==> src/rtl/wb_commit_unit.sv <==
// Writeback commit stage: merges in-order pipeline results with a 2-deep queue of late load
// returns into one register-file write port, with read bypass and a per-register busy scoreboard.
module wb_commit_unit #(
    parameter int CORE         = 0,
    parameter int DATA_WIDTH   = 32,
    parameter int ADDRESS_BITS = 20
) (
    input  logic                  clock,
    input  logic                  reset,
    input  logic                  wb_regWrite,
    input  logic                  wb_memRead,
    input  logic [4:0]            wb_rd,
    input  logic [DATA_WIDTH-1:0] wb_memory_data,
    input  logic [DATA_WIDTH-1:0] wb_ALU_result,
    input  logic                  lr_valid,
    input  logic [4:0]            lr_rd,
    input  logic [DATA_WIDTH-1:0] lr_data,
    output logic                  lr_ready,
    input  logic                  sb_set,
    input  logic [4:0]            sb_rd,
    input  logic [4:0]            rs_addr,
    input  logic [4:0]            rt_addr,
    output logic [DATA_WIDTH-1:0] rs_data,
    output logic [DATA_WIDTH-1:0] rt_data,
    output logic                  rs_busy,
    output logic                  rt_busy,
    output logic                  wb_write,
    output logic [4:0]            wb_write_reg,
    output logic [DATA_WIDTH-1:0] wb_write_data,
    output logic                  stall_req,
    output logic [1:0]            fifo_count
);

    if (CORE < 0 || ADDRESS_BITS < 1) begin : g_param_check
        $error("wb_commit_unit: CORE must be >= 0 and ADDRESS_BITS >= 1");
    end

    logic [DATA_WIDTH-1:0] regs [32];
    logic [31:0]           busy;
    logic [4:0]            q_rd   [2];
    logic [DATA_WIDTH-1:0] q_data [2];
    logic                  rd_ptr;
    logic                  wr_ptr;
    logic [1:0]            count;

    logic        pipe_commit;
    logic        deq;
    logic        enq;
    logic        late_commit;
    logic [31:0] set_mask;
    logic [31:0] clr_mask;

    // Pipeline writes win the port; the queue head drains only in bubbles.
    assign pipe_commit = !reset && wb_regWrite && (wb_rd != 5'd0);
    assign deq         = !reset && !pipe_commit && (count != 2'd0);
    assign late_commit = deq && (q_rd[rd_ptr] != 5'd0);
    assign lr_ready    = !reset && (count != 2'd2);
    assign stall_req   = !reset && (count == 2'd2);
    assign enq         = lr_valid && lr_ready;
    assign fifo_count  = count;

    always_comb begin
        wb_write      = 1'b0;
        wb_write_reg  = '0;
        wb_write_data = '0;
        if (pipe_commit) begin
            wb_write      = 1'b1;
            wb_write_reg  = wb_rd;
            wb_write_data = wb_memRead ? wb_memory_data : wb_ALU_result;
        end else if (late_commit) begin
            wb_write      = 1'b1;
            wb_write_reg  = q_rd[rd_ptr];
            wb_write_data = q_data[rd_ptr];
        end
    end

    // r0 is never written and resets to zero, so the array read covers it.
    assign rs_data = (wb_write && (rs_addr == wb_write_reg)) ? wb_write_data : regs[rs_addr];
    assign rt_data = (wb_write && (rt_addr == wb_write_reg)) ? wb_write_data : regs[rt_addr];
    assign rs_busy = (rs_addr != 5'd0) && busy[rs_addr];
    assign rt_busy = (rt_addr != 5'd0) && busy[rt_addr];

    assign set_mask = (sb_set && (sb_rd != 5'd0)) ? (32'd1 << sb_rd) : 32'd0;
    assign clr_mask = late_commit ? (32'd1 << q_rd[rd_ptr]) : 32'd0;

    always_ff @(posedge clock or posedge reset) begin
        if (reset) begin
            for (int i = 0; i < 32; i++) begin
                regs[i] <= '0;
            end
        end else if (wb_write) begin
            regs[wb_write_reg] <= wb_write_data;
        end
    end

    always_ff @(posedge clock or posedge reset) begin
        if (reset) begin
            busy   <= '0;
            rd_ptr <= 1'b0;
            wr_ptr <= 1'b0;
            count  <= 2'd0;
        end else begin
            busy <= (busy & ~clr_mask) | set_mask;
            if (enq) begin
                wr_ptr <= ~wr_ptr;
            end
            if (deq) begin
                rd_ptr <= ~rd_ptr;
            end
            case ({enq, deq})
                2'b10:   count <= count + 2'd1;
                2'b01:   count <= count - 2'd1;
                default: count <= count;
            endcase
        end
    end

    always_ff @(posedge clock) begin
        if (enq) begin
            q_rd[wr_ptr]   <= lr_rd;
            q_data[wr_ptr] <= lr_data;
        end
    end

endmodule

==> config.mk <==
export PLATFORM = ihp-sg13g2
export DESIGN_NAME = wb_commit_unit
export DESIGN_NICKNAME = d
export VERILOG_FILES = /design/src/rtl/wb_commit_unit.sv
export SDC_FILE = /design/constraint.sdc
export NUM_CORES = 2
export LEC_CHECK = 0
export BUFFER_PORTS_ARGS = -buffer_cell sg13g2_buf_2
export CORE_MARGIN = 20
export CORE_UTILIZATION = 55
export DETAILED_ROUTE_END_ITERATION = 12
export PLACE_DENSITY = 0.75
export SYNTH_ARGS = -nofsm -noshare
export SYNTH_HDL_FRONTEND = slang
export SYNTH_SLANG_ARGS = --single-unit
export TNS_END_PERCENT = 100
==> constraint.sdc <==
create_clock -name clock -period 49 [get_ports clock]
set_input_delay 2.45 -clock clock [delete_from_list [all_inputs] [get_ports clock]]
set_output_delay 2.45 -clock clock [all_outputs]
set_load 0.02 [all_outputs]
* Yosys cells after proc, flatten, opt, wreduce, memory -nomap -nowiden
Memories as Yosys holds them, arrays and structs flattened.
Cells that the tools add are included.
** Cells by class
- Add/subtract/negate cells :: 2
- Order comparisons :: 6
- Eq/ne operators :: 6
- Shift operators :: 2
- Multiplexer cells :: 27
- Bitwise gates (word level) :: 8
- Reductions and logical operators :: 23
** Operator list (count)
- bitwise mux 1024 bit :: 1
- 2-to-1 mux 32 bit :: 12
- binary-select mux 32 bit (select 5 bit) :: 2
- demux 32 bit (select 5 bit) :: 1
- left shift 1 x 5 -> 32 bit (first input constant) :: 2
- AND 32 bit :: 1
- NOT 32 bit :: 1
- OR 32 bit :: 1
- nonzero test 5 bit :: 5
- >= comparator 6 bit (second input constant) :: 3
- NOT 5 -> 6 bit :: 3
- logical AND 1 bit :: 14
- < comparator 5 x 6 -> 1 bit (second input constant) :: 2
- binary-select mux 1 bit (select 5 bit) :: 2
- equality test 5 bit :: 2
- 2-to-1 mux 5 bit :: 2
- < comparator 6 x 1 -> 1 bit (second input constant) :: 1
- 2-to-1 mux 1 bit :: 6
- equality test 2 bit (second input constant) :: 2
- case mux 2 bit (2 select lines) :: 1
- nonzero test 2 bit :: 2
- adder 2 x 1 -> 2 bit (second input constant) :: 1
- equality test 2 x 1 -> 1 bit (second input constant) :: 1
- logical NOT 1 bit :: 2
- 3 further kinds :: 4
** Storage, ports and cells
- Flip-flop bits (word level) :: 1060
- Bits in writable memories :: 74
- Input bits :: 127
- Word-level logic and storage cells :: 112
- Memories :: 2
** Memory list
- q_data :: words 2, bits a word 32, rd ports 1, clocked after memory_dff 0, wr ports 1, RTL line 41 : logic [DATA_WIDTH-1:0] q_data [2];
- q_rd :: words 2, bits a word 5, rd ports 1, clocked after memory_dff 0, wr ports 1, RTL line 40 : logic [4:0] q_rd [2];

* Longest topological paths before layout
- Word-level depth :: 15
- Mapped depth :: 15
- Gate-level depth less buffers :: 8

* Least setup slack after synthesis
No wires, ideal clock.
- Path type :: input to output
- Start point :: input port reset
- End point :: output port rs_data[10]
- Data arrival time :: 19.836 ns
- Data required time :: 46.550 ns
- Setup slack :: 26.714 ns
- Stages :: 12
- Path buffers :: 5
- Cell sequence :: inv_1 -> and3_1 -> buf_2 -> nand3_1 -> buf_2 -> and2_1 -> buf_2 -> a221oi_1 -> nand4_1 -> buf_4 -> buf_16 -> mux2_1
** Between the ends
- Longest elaborated chain between the ends :: 12
- Elaborated cells on any way between the ends :: 16
- Classes of those cells :: eq/ne (1); mux (7); reduce/logical (8)
** RTL lines
- start: declaration :: RTL line 9 : input logic reset,
- logical NOT 1 bit (no source line) (*)
- logical AND 1 bit (2 in series) :: RTL line 54 : assign pipe_commit = !reset && wb_regWrite && (wb_rd != 5'd0);
- logical NOT 1 bit :: RTL line 55 : assign deq = !reset && !pipe_commit && (count != 2'd0);
- logical AND 1 bit (2 in series) :: RTL line 55
- logical AND 1 bit :: RTL line 56 : assign late_commit = deq && (q_rd[rd_ptr] != 5'd0);
- 2-to-1 mux 5 bit :: RTL line 70 : end else if (late_commit) begin
- 2-to-1 mux 5 bit :: RTL line 66 : if (pipe_commit) begin
- equality test 5 bit :: RTL line 78 : assign rs_data = (wb_write && (rs_addr == wb_write_reg)) ? wb_write_data : regs[rs_addr];
- logical AND 1 bit :: RTL line 78
- 2-to-1 mux 32 bit (*) :: RTL line 78
- end: declaration :: RTL line 23 : output logic [DATA_WIDTH-1:0] rs_data,
Every way passes the cells marked *; elsewhere a longest branch is shown, timed or not.

* Final worst setup path
- Start point :: input port rs_addr[0]
- End point :: output port rs_data[4]
** Between the ends
- Longest elaborated chain between the ends :: 5
- Elaborated cells on any way between the ends :: 7
- Classes of those cells :: eq/ne (1); mux (4); bitwise (1); reduce/logical (1)
** RTL lines
- start: declaration :: RTL line 21 : input logic [4:0] rs_addr,
- NOT 5 -> 6 bit (implied by the code) :: RTL line 78
- binary-select mux 32 bit (select 5 bit) :: RTL line 78
- 2-to-1 mux 32 bit (implied by the code) (2 in series) :: RTL line 78
- 2-to-1 mux 32 bit (*) :: RTL line 78
Every way passes the cells marked *; elsewhere a longest branch is shown, timed or not. The select of a mux whose other input is x is not followed.

==> key figures <==
Cells and area
  • Fillcell total: 9219
  • Commonest non-fill, non-tap cell in the layout: dfrbpq_1
  • Final nets: 6401
  • Synth-to-Final Area Change: 10.3%
  • Most frequent cells in the layout: 1101 x dfrbpq_1, 932 x buf_1, 796 x o21ai_1
  • Share of cells above drive strength 1: 7.07%
  • Fin area: 0.122 sq mm

STA
  • Highest clock rate: 123 MHz
  • Max-fanout violation count: 1
  • Worst setup margin: 40.88 ns
  • Skew final: 0.0203 ns
  • Total Neg Setup Slack: 0 ns
  • Hold Slack: 0.293 ns
  • Final Critical Period: 8.12 ns
  • Slew HR: 53.1%
  • Setup repair after global routing missed its margin: false
  • Max Slew Vio Count: 0
  • Worst slew pin tran: 1.18 ns
  • Period utilization: 16.6%
  • Fin. Hold Viols: 0
  • Setup violations, final: 0

Route
  • DR pass1 iterations: 5
  • Final ANT Viol Nets: 0
  • DRC errors left: 0
  • Starting DRT DRC Count: 3976
  • Avg WL per Cell: 43.2 microns
  • Vias/cell: 7.89
  • Final WL: 272000 microns
  • Routed vias: 49600

CTS
  • Clk buf depth: 4
  • Htree depth: 5
  • Later-pin clock latency in the skew report: 0.43 ns
  • Post CTS Setup Buffer Count: 0
  • Post-cts resize count: 0
  • CTS Root Cell: buf_16
  • # hold bufs at CTS: 0
  • TritonCTS clock tree: done
  • Clk slew on worst S/H paths: 0.02 ns
  • Clock net sink count: 1101
  • TritonCTS Buffers: 187

Yosys
  • Post-Syn Area: 0.110 sq mm
  • Post-Syn Instances: 5503
  • Post-synthesis sequential area ratio: 48.8%
  • Commonest register cell after synthesis: dfrbpq_1
  • Unique masters post-synth: 35
  • #FFs+latches synth: 1101
  • Yosys warns: 1
  • Synthesized area per cell: 20.1 sq um

Critical path
  • CP max FO: 8
  • Crit start category: primary input
  • R2R Setup Slk: 45.20 ns
  • Path depth of the worst reg2reg path: 12
  • Crit path DAT: 5.67 ns
  • Critical Path RT: 46.55 ns
  • Crit. End Element: output port
  • Worst setup path category: primary input to output port

Global routing
  • GRT overflow: 0
  • Number of global-route vias before repair: 47800
  • First-pass GRT wire length: 394000 microns
  • Initial antenna violation count: 0
  • Largest net degree at the start of global routing: 17
  • Total routing usage reported by global routing: 14.3%

Run status
  • Failing checks: max-fanout violations
  • Status: complete, but fails checks

Floorplanning
  • Die ar.: 0.238 sq mm
  • Core Region: 0.198 sq mm
  • Row Count: 117
  • Die X: 488 microns
  • Tapcells: 0
  • Starting Density: 55.8%
  • I/O pin count: 235
  • Die H: 488 microns

Power
  • Maximum VDD drop: 0.552 mV
  • Power density cells: 27.0 mW/mm^2
  • Tot Pwr: 0.00329 W
  • Lkg Pwr: 5670 nW

Place
  • RePlAce Congestion: 0.537
  • HPWL Detailed: 207000 microns
  • Place WS: 40.93 ns
  • Placed cell area: 0.113 sq mm
  • PortBufs: 234

Worst hold path
  • Worst hold path depth: 2
  • HP Class: register to register

Flow run
  • Max_cap viols: 0
==> worst max-delay path, cell delays in order <==
cell and delay (ns):
buf_2 0.13, buf_1 0.22, buf_1 0.25, buf_1 0.29, buf_1 0.21, buf_1 0.22, buf_1 0.32, buf_1 0.29
buf_1 0.33, mux2_1 0.23, a22oi_1 0.10, nand2_1 0.08, a221oi_1 0.11, nor2_1 0.16, mux2_1 0.15, buf_2 0.11
==> kinds of logic (layout without fill, tap and decap cells) <==
family          count (synthesis)  in the layout  synth area share, %
compound gates               1484           1484                 12.8
xor+xnor                        9              9                0.118
buf+inv                       736           1443                 6.74
flops                        1101           1101                 48.8
mux                           901            901                 22.7
other cells                     1             75              0.00657
simple gates                 1271           1271                 8.82
==> path summary, 6_finish.rpt <==
check	from	to
max	rs_addr[0]	rs_data[4]
min reg2reg	regs[861]	regs[861]
min in group asynchronous	reset	fifo_count[1]
max in group asynchronous	reset	regs[669]
max reg2reg	rd_ptr	regs[139]
min	regs[861]	regs[861]
==> metal layers <==
layer | global-route usage (%) | up-vias | wire [microns]
Metal1 | - | 22700 | -
Metal2 | 34.5 | 24200 | 129000
Metal3 | 22.8 | 2607 | 121000
Metal4 | 0.991 | 71 | 21100
Metal5 | 0.0454 | - | 693
==> per-stage QoR <==
| stage | cells | util (%) |
|---|---|---|
| finish | 6284 | 61.5 |
| global route | 6283 | 61.5 |
| CTS | 6283 | 61.5 |
| detailed placement | 6085 | 57.0 |
| global placement | 6085 | 57.0 |
| floorplan | 5576 | - |
==> sequential cells by signal, indices dropped and copies added (netlist names) <==
register    cells
q_rd           10
q_data         64
busy           31
fifo_count      2
regs          992
rd_ptr          1
wr_ptr          1
==> synthesized netlist by cell type (75+ instances only) <==
cell type	n	area (sq um)
dfrbpq_1	1101	53900
o21ai_1	796	7220
nand2_1	685	4970
a21oi_1	513	4650
mux2_1	464	8420
mux4_1	437	16700
nor2_1	388	2820
buf_1	357	2590
buf_4	194	2820
a221oi_1	95	1380
inv_1	76	414
a22oi_1	75	814
==> cell type report <==
type / instances / area [sq um] / share of cell area (%)
Clock buffer: 198 / 8960 / 7.35
Sequential cell: 1101 / 53900 / 44.3
Timing Repair Buffer: 1166 / 8890 / 7.29
Inverter: 79 / 466 / 0.383
Tie cell: 74 / 537 / 0.441
Antenna cell: 1 / 5.44 / 0.00447
Multi-Input combinational cell: 3665 / 49100 / 40.3
==> power breakdown <==
group	switching (W)	total [W]	internal [W]
combinational	0.000308	0.000610	0.000301
clock	0.000289	0.000880	0.000586
sequential	0.000158	0.00180	0.00164
No activity file was read; power rests on OpenSTA's default activity.
